$ cat config.mk
export PLATFORM = ihp-sg13g2
export DESIGN_NAME = img_window_fetch_flat
export DESIGN_NICKNAME = d
export VERILOG_FILES = /design/src/rtl/img_window_fetch_if.sv /design/src/rtl/img_window_fetch.sv /design/src/flat_wrapper.sv
export SDC_FILE = /design/constraint.sdc
export NUM_CORES = 1
export LEC_CHECK = 0
export BUFFER_PORTS_ARGS = -buffer_cell sg13g2_buf_4
export CORE_MARGIN = 30
export CORE_UTILIZATION = 50
export DETAILED_ROUTE_END_ITERATION = 8
export PLACE_DENSITY = 0.67
export RECOVER_POWER = 50
export SYNTH_ARGS = -nofsm -noshare
export SYNTH_HDL_FRONTEND = slang
export SYNTH_SLANG_ARGS = --single-unit
$ cat constraint.sdc
create_clock -name clk -period 2.7 [get_ports clk]
set_input_delay 0 -clock clk [delete_from_list [all_inputs] [get_ports clk]]
set_output_delay 0 -clock clk [all_outputs]
set_load 0.02 [all_outputs]
$ cat src/rtl/img_window_fetch_if.sv
// img_window_fetch_if
//   Image-memory read port used by img_window_fetch.
//   master (fetch stage): drives mem_addr / mem_rd_en, samples mem_data.
//   slave  (memory)     : samples mem_addr / mem_rd_en, drives mem_data.
//   mem_data is valid MEM_LAT cycles after the registered address/strobe.
interface img_window_fetch_if #(
    parameter int unsigned ADDR_W = 19
);
    logic [ADDR_W-1:0] mem_addr;
    logic              mem_rd_en;
    logic [7:0]        mem_data;

    modport master (
        output mem_addr,
        output mem_rd_en,
        input  mem_data
    );

    modport slave (
        input  mem_addr,
        input  mem_rd_en,
        output mem_data
    );
endinterface

$ cat src/rtl/img_window_fetch.sv
// img_window_fetch
//   Per-pixel image fetch between the VGA timing generator and the grey
//   output. Maps the raster position to an image-memory read address with
//   the image anchored top-left at 1x or 2x nearest-neighbour zoom, delays
//   sync/active to match the memory latency and blanks pixels outside the
//   image window.
//
// Ports
//   clk, reset          pixel clock, asynchronous active-high reset
//   pix_x, pix_y        raster column / row
//   active              raster inside the visible area
//   hs_in, vs_in        syncs (active-low)
//   dimensiones         [15:8] image width, [7:0] image height
//   zoom                0 = 1x, 1 = 2x
//   mem                 image-memory read port (master side)
//   pixel               grey output pixel
//   pixel_valid         delayed active
//   hs_out, vs_out      delayed syncs
//
// Build option
//   IMG_BORDER_EN       when defined, draws a white 1-pixel frame (2 pixels
//                       at 2x zoom) just right of / below the image.
module img_window_fetch #(
    parameter int unsigned H_ACTIVE = 640,
    parameter int unsigned V_ACTIVE = 480,
    parameter int unsigned MEM_LAT  = 2,
    parameter int unsigned ADDR_W   = 19
) (
    input  logic                      clk,
    input  logic                      reset,
    input  logic [9:0]                pix_x,
    input  logic [9:0]                pix_y,
    input  logic                      active,
    input  logic                      hs_in,
    input  logic                      vs_in,
    input  logic [15:0]               dimensiones,
    input  logic                      zoom,
    img_window_fetch_if.master        mem,
    output logic [7:0]                pixel,
    output logic                      pixel_valid,
    output logic                      hs_out,
    output logic                      vs_out
);

    localparam logic [9:0] H_LIM = 10'(H_ACTIVE);
    localparam logic [9:0] V_LIM = 10'(V_ACTIVE);

    typedef enum logic {
        WAIT_FRAME,
        SCAN
    } state_t;

    state_t state, state_nxt;
    logic   scan_en;

    logic [7:0] w_sh, h_sh;
    logic       z_sh;
    logic [7:0] w_cur, h_cur;
    logic       z_cur;

    logic       fs;
    logic       on_screen;
    logic       line_start;
    logic [9:0] xz, yz;
    logic       in_win;
    logic       border;

    logic [ADDR_W-1:0] row_base, row_cur, rd_addr;
    logic [7:0]        col, col_cur;
    logic              col_inc;

    logic [MEM_LAT:0] win_d, brd_d, act_d, hs_d, vs_d;

    assign fs         = active && (pix_x == '0) && (pix_y == '0);
    assign on_screen  = active && (pix_x < H_LIM) && (pix_y < V_LIM);
    assign line_start = active && (pix_x == '0);

    // The frame-start pixel itself must already use the new dimensions,
    // so the shadow registers are bypassed on that cycle.
    assign w_cur = fs ? dimensiones[15:8] : w_sh;
    assign h_cur = fs ? dimensiones[7:0]  : h_sh;
    assign z_cur = fs ? zoom              : z_sh;

    assign xz = z_cur ? {1'b0, pix_x[9:1]} : pix_x;
    assign yz = z_cur ? {1'b0, pix_y[9:1]} : pix_y;

    // ---------------- FSM ----------------
    always_ff @(posedge clk or posedge reset) begin
        if (reset) begin
            state <= WAIT_FRAME;
        end else begin
            state <= state_nxt;
        end
    end

    always_comb begin
        state_nxt = state;
        scan_en   = 1'b0;
        case (state)
            WAIT_FRAME: begin
                if (fs) begin
                    state_nxt = SCAN;
                    scan_en   = 1'b1;
                end
            end
            SCAN: begin
                scan_en = 1'b1;
            end
            default: begin
                state_nxt = WAIT_FRAME;
            end
        endcase
    end

    // ---------------- window / border ----------------
    assign in_win = scan_en && on_screen
                 && (xz < {2'b00, w_cur}) && (yz < {2'b00, h_cur});

`ifdef IMG_BORDER_EN
    assign border = scan_en && on_screen && !in_win
                 && (w_cur != '0) && (h_cur != '0)
                 && (((xz == {2'b00, w_cur}) && (yz <= {2'b00, h_cur}))
                  || ((yz == {2'b00, h_cur}) && (xz <= {2'b00, w_cur})));
`else
    assign border = 1'b0;
`endif

    // ---------------- shadow registers ----------------
    always_ff @(posedge clk or posedge reset) begin
        if (reset) begin
            w_sh <= '0;
            h_sh <= '0;
            z_sh <= 1'b0;
        end else if (fs) begin
            w_sh <= dimensiones[15:8];
            h_sh <= dimensiones[7:0];
            z_sh <= zoom;
        end
    end

    // ---------------- address generation ----------------
    // row_cur/col_cur are the base and column of the current pixel; the
    // registers hold the values carried into the next pixel. The row base
    // only advances when entering a new image row that lies in the window,
    // which keeps the accumulator within 255*254.
    always_comb begin
        row_cur = row_base;
        col_cur = col;
        if (line_start) begin
            col_cur = '0;
            if (pix_y == '0) begin
                row_cur = '0;
            end else if ((!z_cur || !pix_y[0]) && (yz < {2'b00, h_cur})) begin
                row_cur = row_base + ADDR_W'(w_cur);
            end
        end
    end

    assign rd_addr = row_cur + ADDR_W'(col_cur);
    assign col_inc = in_win && (!z_cur || pix_x[0]);

    always_ff @(posedge clk or posedge reset) begin
        if (reset) begin
            row_base <= '0;
            col      <= '0;
        end else begin
            row_base <= row_cur;
            col      <= col_inc ? col_cur + 8'd1 : col_cur;
        end
    end

    always_ff @(posedge clk or posedge reset) begin
        if (reset) begin
            mem.mem_addr  <= '0;
            mem.mem_rd_en <= 1'b0;
        end else begin
            mem.mem_rd_en <= in_win;
            if (in_win) begin
                mem.mem_addr <= rd_addr;
            end
        end
    end

    // ---------------- delay line and output ----------------
    always_ff @(posedge clk or posedge reset) begin
        if (reset) begin
            win_d <= '0;
            brd_d <= '0;
            act_d <= '0;
            hs_d  <= '1;
            vs_d  <= '1;
        end else begin
            win_d <= {win_d[MEM_LAT-1:0], in_win};
            brd_d <= {brd_d[MEM_LAT-1:0], border};
            act_d <= {act_d[MEM_LAT-1:0], active};
            hs_d  <= {hs_d[MEM_LAT-1:0],  hs_in};
            vs_d  <= {vs_d[MEM_LAT-1:0],  vs_in};
        end
    end

    always_ff @(posedge clk or posedge reset) begin
        if (reset) begin
            pixel       <= '0;
            pixel_valid <= 1'b0;
            hs_out      <= 1'b1;
            vs_out      <= 1'b1;
        end else begin
            if (win_d[MEM_LAT]) begin
                pixel <= mem.mem_data;
            end else if (brd_d[MEM_LAT]) begin
                pixel <= 8'hFF;
            end else begin
                pixel <= 8'h00;
            end
            pixel_valid <= act_d[MEM_LAT];
            hs_out      <= hs_d[MEM_LAT];
            vs_out      <= vs_d[MEM_LAT];
        end
    end

endmodule

$ cat src/flat_wrapper.sv
// flat-port wrapper written by rule: the top's interface ports become plain ports
module img_window_fetch_flat 
#(
    parameter int unsigned H_ACTIVE = 640,
    parameter int unsigned V_ACTIVE = 480,
    parameter int unsigned MEM_LAT  = 2,
    parameter int unsigned ADDR_W   = 19
)
  (clk, reset, pix_x, pix_y, active, hs_in, vs_in, dimensiones, zoom, pixel, pixel_valid, hs_out, vs_out, mem_mem_addr, mem_mem_rd_en, mem_mem_data);
  img_window_fetch_if #(.ADDR_W(ADDR_W)) mem_i ();
  input  logic clk;
  input  logic reset;
  input  logic [9:0] pix_x;
  input  logic [9:0] pix_y;
  input  logic active;
  input  logic hs_in;
  input  logic vs_in;
  input  logic [15:0] dimensiones;
  input  logic zoom;
  output logic [7:0] pixel;
  output logic pixel_valid;
  output logic hs_out;
  output logic vs_out;
  output wire logic [$bits(mem_i.mem_addr)-1:0] mem_mem_addr;
  output wire logic [$bits(mem_i.mem_rd_en)-1:0] mem_mem_rd_en;
  input wire logic [$bits(mem_i.mem_data)-1:0] mem_mem_data;
  assign mem_mem_addr = mem_i.mem_addr;
  assign mem_mem_rd_en = mem_i.mem_rd_en;
  assign mem_i.mem_data = mem_mem_data;
  img_window_fetch #(.H_ACTIVE(H_ACTIVE), .V_ACTIVE(V_ACTIVE), .MEM_LAT(MEM_LAT), .ADDR_W(ADDR_W)) u_core (.clk(clk), .reset(reset), .pix_x(pix_x), .pix_y(pix_y), .active(active), .hs_in(hs_in), .vs_in(vs_in), .dimensiones(dimensiones), .zoom(zoom), .mem(mem_i), .pixel(pixel), .pixel_valid(pixel_valid), .hs_out(hs_out), .vs_out(vs_out));
endmodule
## After elaboration in Yosys (flattened, before gate mapping)

Cells that the tools add are included.

- $add $sub $neg: 3
- $lt $le $gt $ge: 4
- Muxes and demuxes: 14
- Bitwise logic cells: 1
- Reductions and logical operators: 15

Operators by type and width:

| operator | number |
|---|---|
| $mux W19 | 3 |
| $mux W8 | 5 |
| $add A19 B8 Y19 | 2 |
| $logic_not A10 Y1 | 2 |
| $lt A10 B8 Y1 | 2 |
| $mux W10 | 2 |
| $lt A10 B10 Y1 const B | 1 |
| $lt A10 B9 Y1 const B | 1 |
| $logic_and A1 B1 Y1 | 9 |
| $add A8 B1 Y8 const B | 1 |
| $mux W1 | 3 |
| $logic_not A1 Y1 | 2 |
| $logic_or A1 B1 Y1 | 2 |
| $pmux W1 S2 | 1 |
| $not A1 Y1 | 1 |

- Bits in registers: 88
- Bits of input ports: 50
- Output and inout port bits: 31
- Logic and storage cells: 53

## Longest topological paths before layout

Gate-level depths: netlist of run 1.

- Depth after elaboration: 11
- Gate-level depth with buffers: 23
- Gate-level depth less buffers: 17

## Worst setup path after synthesis of run 1

Ideal clock, no wire load.

- Path type: input -> register
- From: in pix_x[1]
- To: reg, netlist name u_core.mem.mem_addr[18]
- Library setup time: 0.133 ns
- Data arrival time: 2.345 ns
- Setup slack: 0.222 ns
- Stages on the path: 17
- Path buffers: 3
- Path through: nor3_1 nand4_1 buf_8 nor2_1 buf_4 mux2_2 xor2_1 a221oi_1 a21o_1 buf_8 nand2_2 nor4_1 xnor2_1 nor2_1 nand4_1 o21ai_1 nand4_1

RTL lines:

| element | RTL line | RTL |
|---|---|---|
| start: declaration | flat_wrapper.sv:13 | `input logic [9:0] pix_x;` |
| $logic_not A10 Y1 | img_window_fetch.sv:74 | `assign fs = active && (pix_x == '0) && (pix_y == '0);` |
| $logic_and A1 B1 Y1 (2 in a row) | img_window_fetch.sv:74 |  |
| $mux W8 | img_window_fetch.sv:81 | `assign h_cur = fs ? dimensiones[7:0] : h_sh;` |
| named net u_core.h_cur[6] | img_window_fetch.sv:58 | `logic [7:0] w_cur, h_cur;` |
| $lt A10 B8 Y1 | img_window_fetch.sv:153 | `end else if ((!z_cur \|\| !pix_y[0]) && (yz < {2'b00, h_cur})) begin` |
| $logic_and A1 B1 Y1 | img_window_fetch.sv:153 |  |
| $mux W19 | img_window_fetch.sv:153 |  |
| $mux W19 | img_window_fetch.sv:151 | `if (pix_y == '0) begin` |
| $mux W19 | img_window_fetch.sv:149 | `if (line_start) begin` |
| named net u_core.row_cur[16] | img_window_fetch.sv:68 | `logic [ADDR_W-1:0] row_base, row_cur, rd_addr;` |
| $add A19 B8 Y19 | img_window_fetch.sv:159 | `assign rd_addr = row_cur + ADDR_W'(col_cur);` |

The timed path passes the listed nets, and every way through them passes these cells.
A chain may end at the register's enable or synchronous reset.

## Worst setup path in the final report of run 1

- From: reg u_core.w_sh[0]
- To: reg, netlist name u_core.mem.mem_addr[8]

- Cells in the longest elaborated chain, start to end: 6

RTL lines:

| element | RTL line | RTL |
|---|---|---|
| start: declaration | img_window_fetch.sv:56 | `logic [7:0] w_sh, h_sh;` |
| start signal: assignment | img_window_fetch.sv:135 | `w_sh <= dimensiones[15:8];` |
| $mux W8 * | img_window_fetch.sv:80 | `assign w_cur = fs ? dimensiones[15:8] : w_sh;` |
| $add A19 B8 Y19 | img_window_fetch.sv:154 | `row_cur = row_base + ADDR_W'(w_cur);` |
| $mux W19 | img_window_fetch.sv:153 |  |
| $mux W19 | img_window_fetch.sv:151 |  |
| $mux W19 | img_window_fetch.sv:149 |  |
| $add A19 B8 Y19 | img_window_fetch.sv:159 |  |

Every way passes the cells marked *; elsewhere a longest branch is shown, timed or not.

==> qor.csv, run 1 <==
stage,metric,value,unit
power_and_ir_drop,max-vdd-ir-drop,4650,uV
finish,fin_nets,963,
timing,worst_pin_slew,260,ps
detailed_routing,avgRoutedWirePerCell,26.5,um
detailed_routing,postRouteAntennaNets,0,
clocking,clockBufferDepth,2,
floorplanning,fp.coreArea,0.0208,mm2
logic_synthesis,netlist_area,0.0105,mm2
placement,hpwl,19400,um
logic_synthesis,syn-num-nets,764,
timing,setup_viol,0,
finish,drive_gt1_frac,0.134,
clocking,cts.sinks,87,
outcome,violations,fanout limit,
detailed_routing,drtPass1Iterations,5,
power_and_ir_drop,leakagePower,0.563,uW
finish,area_growth,24.8,%
finish,utilization,0.633,
power_and_ir_drop,power,3200,uW
global_routing,track_usage,0.0785,
logic_synthesis,ys_top_cells_by_count,"87 x dfrbpq_1, 67 x nor2_1, 66 x o21ai_1",
logic_synthesis,synthFlopType,dfrbpq_1,
job,maxCapViolCount,0,
logic_synthesis,yosysMostFrequentCell,dfrbpq_1,
floorplanning,die_y,205,um
setup_path,cp_max_fo,5,
clocking,path_clk_slew,30,ps
logic_synthesis,synthCells,714,
detailed_routing,drc,0,
finish,antenna_cells,0,
floorplanning,die_w,205,um
floorplanning,dieArea,0.0421,mm2
logic_synthesis,ys_seq_area_frac,0.405,
detailed_routing,vias,5907,
clocking,cts_root_buf,buf_8,
worst_hold_path,min_path_type,primary input to flip-flop,
timing,finalCriticalPeriod,2550,ps
logic_synthesis,ys_ff_latch,87,
setup_path,crit_arrival,2720,ps
timing,finalHoldViolCount,0,
placement,dpl_worst_slack,-333,ps
logic_synthesis,syn_area_per_cell,14.7,um2
clocking,cts_max_level,4,
detailed_routing,routed_via_density,6.42,
setup_path,cp-start-kind,flip-flop,
floorplanning,row_count,38,
placement,port_buffers,80,
floorplanning,tapCellCount,0,
global_routing,antenna_found_initial,0,
setup_path,cp.required,2870,ps
clocking,cts_buffers,17,
global_routing,grt_max_degree,17,
timing,fin_worst_skew,9.98,ps
floorplanning,pin_count,81,
detailed_routing,drt_iter0_markers,438,
timing,fmax,0.392,GHz
power_and_ir_drop,pwr_density_cell,244,mW/mm2
logic_synthesis,yosysUniqueCellTypes,39,
timing,finalCritPeriodShare,0.945,
timing,drv_fanout,1,
timing,final.setup.worst_slack,150,ps
setup_path,endpoint_kind,flip-flop,
outcome,status,"complete, but fails checks",
global_routing,grt_pass1_wl,38600,um
clocking,clk_latency,300,ps
detailed_routing,wl,24400,um
logic_synthesis,yosys-top-cells-area,"dfrbpq_1 40%, o21ai_1 5.7%, nor2_1 4.6%",
clocking,tritoncts,built,
logic_synthesis,yosys.area.top_type,dfrbpq_1,
detailed_routing,dr_wl_metal4,1130,um
timing,finalMaxSlewViolations,0,
logic_synthesis,yosys_warnings,1,
floorplanning,start_util,0.507,
logic_synthesis,synth_top_area_share,0.405,
detailed_routing,wl_metal3,10800,um
placement,place_congestion,0.519,
detailed_routing,wl_metal2,12500,um
global_routing,grt_overflow_total,0,
global_routing,grt_pass1_vias,5785,
timing,max_slew_margin,0.896,
setup_path,criticalPathCategory,flip-flop to flip-flop,
## sequential cells by signal, indices dropped and copies added (netlist names)
register	cells
u_core.mem.mem_addr	19
u_core.win_d	3
u_core.hs_d	3
u_core.pixel	8
u_core.h_sh	8
u_core.hs_out	1
u_core.vs_d	3
u_core.w_sh	8
u_core.col	8
u_core.state	1
u_core.row_base	19
u_core.vs_out	1
u_core.pixel_valid	1
u_core.act_d	3
u_core.z_sh	1
## worst max-delay path, stage by stage (launching register included)
cell and delay, ps:
dfrbpq_1 220, a21o_1 140, a221oi_1 70, buf_2 110, o21ai_1 130, and3_1 160
a221oi_1 110, nor4_2 250, buf_1 130, nor2_1 50, nor4_1 160, nor3_1 100
nand3b_1 140, buf_1 120, and2_1 90, a221oi_1 140, buf_2 130, nand3_1 80
o21ai_1 90
## cells in the final DEF (no fill, tap or decap), types with 16 or more instances in the layout
cell type,instances
a21o_1,23
a21oi_1,46
a221oi_1,20
and2_1,25
buf_1,128
buf_16,16
buf_2,18
buf_4,67
dfrbpq_1,85
dlygate4sd3_1,20
inv_1,51
nand2_1,59
nand3_1,36
nor2_1,67
nor3_1,29
o21ai_1,66
xnor2_1,29
## metrics by stage
step	cells	hold WS (ps)	cell area [um2]	setup TNS [ps]
after floorplan	714	32.2	10500	0
after global placement	863	95.9	12000	-1030
after detailed placement	864	95.8	12000	-3310
after CTS	911	15.5	13200	0
after global routing	920	48.5	13100	-18.5
final	920	43.4	13100	0
## what timing repair did
item	CTS	global route
endpoints found under the setup margin	7	12
setup buffers	1	9
hold buffers	20	0
pin swaps	1	8
gates cloned	0	0
hold endpoints to repair	20	0
gates resized for setup	0	9
## power breakdown
| group | internal, uW | switching [uW] |
|---|---|---|
| sequential | 1730 | 2.97 |
| clock | 896 | 421 |
| combinational | 79.4 | 74.8 |
## logic make-up (layout without fill, tap and decap cells)
family,Yosys count,in the layout,synth area share
buffers and inverters,101,307,0.0862
AO/OA/AOI/OAI,171,171,0.169
AND/OR/NAND/NOR,303,303,0.263
multiplexers,14,14,0.0245
flip-flops,87,87,0.405
XOR/XNOR,38,38,0.0524
## layer usage
layer	track usage	up-vias	part of all wire
Metal1	-	2956	-
Metal2	0.199	2716	0.51
Metal3	0.123	235	0.44
Metal4	0.000209	0	0.046
Metal5	0	-	0
## path summary, 6_finish.rpt
kind                                      start                      to  slack (ps)  cells after the start
worst max-delay path             u_core.w_sh[0]  u_core.mem.mem_addr[8]         150                     18
worst min-delay path             dimensiones[2]          u_core.h_sh[2]          40                      6
worst max register to register   u_core.w_sh[0]  u_core.mem.mem_addr[8]         150                     18
worst min register to register  u_core.act_d[2]      u_core.pixel_valid         190                      0
max in group asynchronous                 reset          u_core.w_sh[2]        1770                      5
min in group asynchronous                 reset     u_core.row_base[15]         170                      2
## cell type report
cell class | count | area, um2
inverter | 44 | 247
sequential | 87 | 4270
multi-input combinational | 526 | 5370
clock inverter | 9 | 49.0
fill | 1087 | 7610
timing repair buffer | 237 | 2460
clock buffer | 17 | 749
Note: power is estimated with default switching activity, not from simulation.
==> inputs of run 2 (changes only) <==
--- a/config.mk
+++ b/config.mk
@@ -6,6 +6,7 @@
 export NUM_CORES = 1
 export LEC_CHECK = 0
 export BUFFER_PORTS_ARGS = -buffer_cell sg13g2_buf_4
+export CORE_ASPECT_RATIO = 0.75
 export CORE_MARGIN = 30
 export CORE_UTILIZATION = 50
 export DETAILED_ROUTE_END_ITERATION = 8
==> qor.csv, run 2 (synthesized netlist as in run 1, its figures left out) <==
stage,metric,value,unit,change
outcome,status,"complete, but fails checks",,
outcome,violations,fanout limit,,
placement,hpwl,19400,um,-0.15%
floorplanning,tapCellCount,0,,unchanged
worst_hold_path,min_path_type,primary input to flip-flop,,
floorplanning,dieArea,0.0423,mm2,+0.43%
detailed_routing,avgRoutedWirePerCell,27.1,um,+2.3%
global_routing,track_usage,0.0796,,+0.00106
global_routing,grt_pass1_wl,39000,um,+0.86%
floorplanning,fp.coreArea,0.0208,mm2,+0.40%
setup_path,path_delay_family,compound AO/OA/AOI/OAI gates,,
clocking,clk_latency,310,ps,about the same
timing,max_slew_margin,0.859,,-0.0374
clocking,cts.sinks,87,,unchanged
setup_path,endpoint_kind,flip-flop,,
power_and_ir_drop,leakagePower,0.569,uW,+1.1%
setup_path,cp_max_fo,8,,+3
setup_path,cp-start-kind,flip-flop,,
setup_path,cp.buffers_inverters,6,,+2
finish,top_regs,"u_core.mem.mem_addr (19), u_core.row_base (19)",,
setup_path,critPathMaxStageDelay,200,ps,-50 ps
finish,antenna_cells,0,,unchanged
finish,final.fill_count,1054,,-3.0%
timing,hold_ws,17.7,ps,-25.8 ps
timing,fin_worst_skew,15.4,ps,+5.40 ps
finish,area_growth,25.4,%,
timing,worst_pin_slew,354,ps,+93.8 ps
detailed_routing,drt_iter0_markers,335,,-24%
setup_path,reg2regPathDepth,20,,+2
clocking,path_clk_slew,30,ps,about the same
timing,finalHoldViolCount,0,,unchanged
detailed_routing,dr_wl_metal4,967,um,-15%
global_routing,grt_pass1_vias,5994,,+3.6%
setup_path,r2r-end,u_core.mem.mem_addr[18],,
detailed_routing,wl,25200,um,+3.1%
finish,final_common_cell,buf_1,,
detailed_routing,drc,0,,unchanged
finish,mostFrequentLayoutCells,"148 x buf_1, 85 x dfrbpq_1, 66 x o21ai_1, 63 x nor2_1, 59 x nand2_1",,
setup_path,r2r_start,u_core.row_base[0],,
floorplanning,pin_count,81,,unchanged
timing,finalMaxSlewViolations,0,,unchanged
clocking,tritoncts,built,,
timing,rsz0062_at_grt,yes,,
global_routing,antenna_found_initial,0,,unchanged
floorplanning,start_util,0.505,,-0.00203
detailed_routing,postRouteAntennaNets,0,,unchanged
finish,fin_nets,970,,+0.73%
placement,dpl_worst_slack,-273,ps,+60.1 ps
finish,utilization,0.634,,about the same
power_and_ir_drop,pwr_density_cell,244,mW/mm2,about the same
detailed_routing,vias,5795,,-1.9%
timing,finalCritPeriodShare,0.961,,+0.0163
setup_path,cp.required,2870,ps,about the same
setup_path,rrSetupSlack,110,ps,-40 ps
clocking,cts_max_level,4,,unchanged
floorplanning,row_count,33,,-13%
timing,finalCriticalPeriod,2590,ps,+44.1 ps
detailed_routing,routed_via_density,6.25,,-2.6%
placement,place_congestion,0.526,,+1.4%
setup_path,crit_chain,a21o_1 -> a221oi_1 -> buf_2 -> nor2_2 -> buf_1 -> a21o_1 -> a221oi_1 -> nor4_2 -> buf_2 -> o21ai_1 -> buf_1 -> nand4_1 -> nand3b_1 -> o21ai_1 -> a221oi_1 -> nor3_2 -> buf_8 -> buf_8 -> o21ai_1 -> nand4_1,,
global_routing,grt_max_degree,17,,unchanged
detailed_routing,wl_metal3,12100,um,+12%
worst_hold_path,min-delay-start,dimensiones[12],,
timing,final.setup.tns,0,ps,unchanged
finish,multi_input_area,0.00548,mm2,+2.0%
timing,drv_fanout,1,,unchanged
detailed_routing,wl_metal2,12000,um,-3.7%
clocking,clockBufferDepth,2,,unchanged
timing,final.setup.worst_slack,106,ps,-44.1 ps
floorplanning,die_w,228,um,+11%
clocking,cts_root_buf,buf_8,,
finish,drive_gt1_frac,0.138,,+0.00438
finish,seqCellArea,0.00427,mm2,unchanged
floorplanning,die_y,186,um,-9.5%
setup_path,crit_arrival,2760,ps,+40 ps
timing,setup_viol,0,,unchanged
timing,fmax,0.385,GHz,-1.7%
power_and_ir_drop,max-vdd-ir-drop,3760,uV,-19%
job,maxCapViolCount,0,,unchanged
setup_path,criticalPathCategory,flip-flop to flip-flop,,
global_routing,grt_overflow_total,0,,unchanged
clocking,cts_buffers,17,,unchanged
worst_hold_path,hold_path_depth,3,,-3
placement,port_buffers,80,,unchanged
detailed_routing,drtPass1Iterations,4,,-1
setup_path,cp_slowest_cell,dfrbpq_2,,
worst_hold_path,hold_end,u_core.w_sh[4],,
==> run 2: layout make-up <==
type,count,share of cell area
clock buffer,17,0.0568
timing repair buffer,244,0.183
sequential,87,0.323
inverter,44,0.0188
multi-input combinational,526,0.415
clock inverter,9,0.00371
==> run 2: routing by layer <==
| layer | GRT usage | vias up | share of wire |
|---|---|---|---|
| Metal5 | 0 | - | 0.0029 |
| Metal1 | - | 2972 | - |
| Metal2 | 0.181 | 2641 | 0.48 |
| Metal3 | 0.140 | 176 | 0.48 |
| Metal4 | 0.00137 | 6 | 0.038 |
==> run 2: how the worst max path moves through the flow <==
stage	start	slack [ps]	end	cells after the start
2_1_floorplan	pix_x[1]	220	u_core.mem.mem_addr[18]	17
3_3_place_gp	active	-190	u_core.mem.mem_addr[18]	21
3_5_place_dp	active	-270	u_core.mem.mem_addr[18]	21
4_1_cts	u_core.row_base[0]	50	u_core.mem.mem_addr[9]	16
5_1_grt	u_core.row_base[0]	-100	u_core.mem.mem_addr[8]	18
6_report	u_core.row_base[0]	110	u_core.mem.mem_addr[18]	20
==> run 2: report_power, final <==
part	internal, uW	total [uW]	switching [uW]
clock network	896	1330	430
logic	80.0	160	80.2
registers	1730	1730	2.68
==> run 2: stage by stage <==
| step | instances | power, uW | cell area, um2 |
|---|---|---|---|
| floorplan | 714 | 1810 | 10500 |
| finish | 927 | 3220 | 13200 |
| global route | 927 | 3300 | 13200 |
| detailed placement | 857 | 1880 | 12000 |
| CTS | 905 | 3240 | 13100 |
| global placement | 857 | 1880 | 12000 |
==> run 2: what timing repair did <==
| action | in CTS | in global routing |
|---|---|---|
| setup buffers | 2 | 23 |
| endpoints found under the setup margin | 6 | 18 |
| pin swaps | 2 | 31 |
| hold buffers | 20 | 0 |
| resized for setup | 0 | 33 |
| endpoints found under the hold margin | 20 | 0 |
==> run 2: worst reg2reg max path: stages, from the launching register on <==
cell	delay [ps]
dfrbpq_2	200
a21o_1	130
a221oi_1	170
buf_2	150
nor2_2	50
buf_1	80
a21o_1	120
a221oi_1	180
nor4_2	90
buf_2	110
o21ai_1	140
buf_1	100
nand4_1	140
nand3b_1	100
o21ai_1	80
a221oi_1	150
nor3_2	90
buf_8	100
buf_8	70
o21ai_1	90
nand4_1	100
==> inputs of run 3 (changes only) <==
--- a/config.mk
+++ b/config.mk
@@ -11,7 +11,6 @@
 export CORE_UTILIZATION = 50
 export DETAILED_ROUTE_END_ITERATION = 8
 export PLACE_DENSITY = 0.67
-export RECOVER_POWER = 50
 export SYNTH_ARGS = -nofsm -noshare
 export SYNTH_HDL_FRONTEND = slang
 export SYNTH_SLANG_ARGS = --single-unit
==> qor.csv, run 3 (synthesized netlist as in run 1, its figures left out) <==
stage,metric,value,unit,change
placement,port_buffers,80,,unchanged
setup_path,r2r-end,u_core.mem.mem_addr[18],,
timing,fin_worst_skew,15.4,ps,+0.0613 ps
timing,drv_fanout,1,,unchanged
setup_path,cp.required,2870,ps,about the same
detailed_routing,drtPass1Iterations,5,,+1
detailed_routing,drt_iter0_markers,325,,-3.0%
clocking,cts.sinks,87,,unchanged
detailed_routing,drc,0,,unchanged
floorplanning,die_w,228,um,unchanged
timing,finalCriticalPeriod,2610,ps,+15.8 ps
timing,finalHoldViolCount,0,,unchanged
floorplanning,die_y,186,um,unchanged
setup_path,crit_arrival,2780,ps,+20 ps
floorplanning,start_util,0.505,,unchanged
finish,antenna_cells,0,,unchanged
clocking,clk_latency,300,ps,about the same
power_and_ir_drop,pwr_density_cell,240,mW/mm2,-1.6%
timing,final.setup.worst_slack,89.8,ps,-15.8 ps
outcome,violations,fanout limit,,
timing,finalCritPeriodShare,0.967,,+0.00586
setup_path,crit_chain,a21o_1 -> a221oi_1 -> buf_2 -> nor2_2 -> buf_1 -> a21o_1 -> a221oi_1 -> nor4_2 -> buf_2 -> o21ai_1 -> buf_1 -> nand4_1 -> nand3b_1 -> o21ai_1 -> a221oi_1 -> nor3_2 -> buf_8 -> buf_8 -> o21ai_1 -> nand4_1,,
clocking,cts_buffers,17,,unchanged
worst_hold_path,hold_path_depth,3,,unchanged
finish,fin_nets,970,,unchanged
detailed_routing,routed_via_density,6.27,,+0.24%
setup_path,endpoint_kind,flip-flop,,
floorplanning,tapCellCount,0,,unchanged
placement,place_congestion,0.526,,unchanged
global_routing,grt_max_degree,17,,unchanged
finish,area_growth,27.4,%,
placement,hpwl,19400,um,unchanged
setup_path,cp-start-kind,flip-flop,,
global_routing,track_usage,0.0796,,unchanged
setup_path,r2r_start,u_core.row_base[0],,
power_and_ir_drop,max-vdd-ir-drop,3750,uV,-0.41%
power_and_ir_drop,seq_power_share,0.537,,about the same
detailed_routing,vias,5809,,+0.24%
finish,mostFrequentLayoutCells,"118 x buf_1, 85 x dfrbpq_1, 84 x buf_4, 66 x o21ai_1, 63 x nor2_1",,
power_and_ir_drop,power,3220,uW,about the same
setup_path,cp_max_fo,8,,unchanged
worst_hold_path,min_path_type,primary input to flip-flop,,
floorplanning,row_count,33,,unchanged
timing,finalMaxSlewViolations,0,,unchanged
power_and_ir_drop,pwr-share-comb,0.050,,about the same
setup_path,cp_slowest_cell,dfrbpq_2,,
global_routing,antenna_found_initial,0,,unchanged
detailed_routing,postRouteAntennaNets,0,,unchanged
job,maxCapViolCount,0,,unchanged
setup_path,criticalPathCategory,flip-flop to flip-flop,,
global_routing,grt_pass1_vias,5994,,unchanged
setup_path,rrSetupSlack,90,ps,-20 ps
power_and_ir_drop,swShare,0.160,,about the same
floorplanning,fp.coreArea,0.0208,mm2,unchanged
power_and_ir_drop,p_clk_frac,0.412,,about the same
timing,worst_pin_slew,358,ps,+3.89 ps
power_and_ir_drop,internal_power,2700,uW,about the same
clocking,tritoncts,built,,
power_and_ir_drop,leakagePower,0.563,uW,-0.96%
setup_path,critPathMaxStageDelay,200,ps,about the same
outcome,status,"complete, but fails checks",,
detailed_routing,avgRoutedWirePerCell,27.1,um,about the same
power_and_ir_drop,power_switching,513,uW,about the same
finish,drive_gt1_frac,0.174,,+0.0356
timing,setup_viol,0,,unchanged
timing,fmax,0.383,GHz,-0.61%
finish,final_common_cell,buf_1,,
floorplanning,dieArea,0.0423,mm2,unchanged
timing,max_slew_margin,0.857,,-0.00155
global_routing,grt_pass1_wl,39000,um,unchanged
clocking,path_clk_slew,30,ps,about the same
floorplanning,pin_count,81,,unchanged
worst_hold_path,hold_end,u_core.w_sh[4],,
setup_path,cp.buffers_inverters,6,,unchanged
detailed_routing,wl,25100,um,about the same
setup_path,reg2regPathDepth,20,,unchanged
setup_path,path_delay_family,compound AO/OA/AOI/OAI gates,,
timing,rsz0062_at_grt,yes,,
clocking,clockBufferDepth,2,,unchanged
global_routing,grt_overflow_total,0,,unchanged
finish,top_regs,"u_core.mem.mem_addr (19), u_core.row_base (19)",,
worst_hold_path,min-delay-start,dimensiones[12],,
clocking,cts_root_buf,buf_8,,
placement,dpl_worst_slack,-273,ps,unchanged
clocking,cts_max_level,4,,unchanged
## run 3: how the worst max path moves through the flow
| stage | startpoint | endpoint | slack, ps | depth (start not counted) |
|---|---|---|---|---|
| after floorplan | pix_x[1] | u_core.mem.mem_addr[18] | 220 | 17 |
| after global placement | active | u_core.mem.mem_addr[18] | -190 | 21 |
| after detailed placement | active | u_core.mem.mem_addr[18] | -270 | 21 |
| after CTS | u_core.row_base[0] | u_core.mem.mem_addr[9] | 50 | 16 |
| after global routing | u_core.row_base[0] | u_core.mem.mem_addr[8] | -100 | 18 |
| final | u_core.row_base[0] | u_core.mem.mem_addr[18] | 90 | 20 |
## run 3: final cells by class
class                           instances  area, um2
Clock buffer                           17        749
Clock inverter                          9       49.0
Fill cell                            1035       7420
Inverter                               44        249
Multi-Input combinational cell        526       5480
Sequential cell                        87       4270
Timing Repair Buffer                  244       2630
## run 3: timing repair
item	4_1_cts	5_1_grt
hold buffers	20	0
hold endpoints to repair	20	0
endpoints found under the setup margin	6	18
setup buffers	2	23
pin swaps	2	31
resized for setup	0	33
## run 3: power by group through the flow
stage,registers [uW],clock network [uW],logic (uW)
after floorplan,1750,0,62.8
after global placement,1740,0,135
after detailed placement,1740,0,138
after CTS,1730,1360,158
after global routing,1730,1400,176
final,1730,1330,162
## run 3: worst min-delay path, cell delays in order
cell and delay (ps):
buf_4 70, a21oi_1 100, inv_1 60
## run 3: stage by stage
| stage | utilization | cells | instance area [um2] | hold slack (ps) | TNS, ps |
|---|---|---|---|---|---|
| global route | 0.644 | 927 | 13400 | 26.9 | -493 |
| CTS | 0.629 | 905 | 13100 | 9.26 | 0 |
| finish | 0.644 | 927 | 13400 | 16.2 | 0 |
| global placement | 0.574 | 857 | 12000 | 95.7 | -823 |
| floorplan | - | 714 | 10500 | 32.2 | 0 |
| detailed placement | 0.574 | 857 | 12000 | 97.0 | -1990 |
## run 3: routing by layer
layer / routed length (um) / vias to the layer above / track usage / share of wire
Metal1: - / 2970 / - / -
Metal2: 12200 / 2681 / 0.181 / 0.49
Metal3: 12100 / 153 / 0.140 / 0.48
Metal4: 761 / 5 / 0.00137 / 0.030
Metal5: 37 / - / 0 / 0.0015
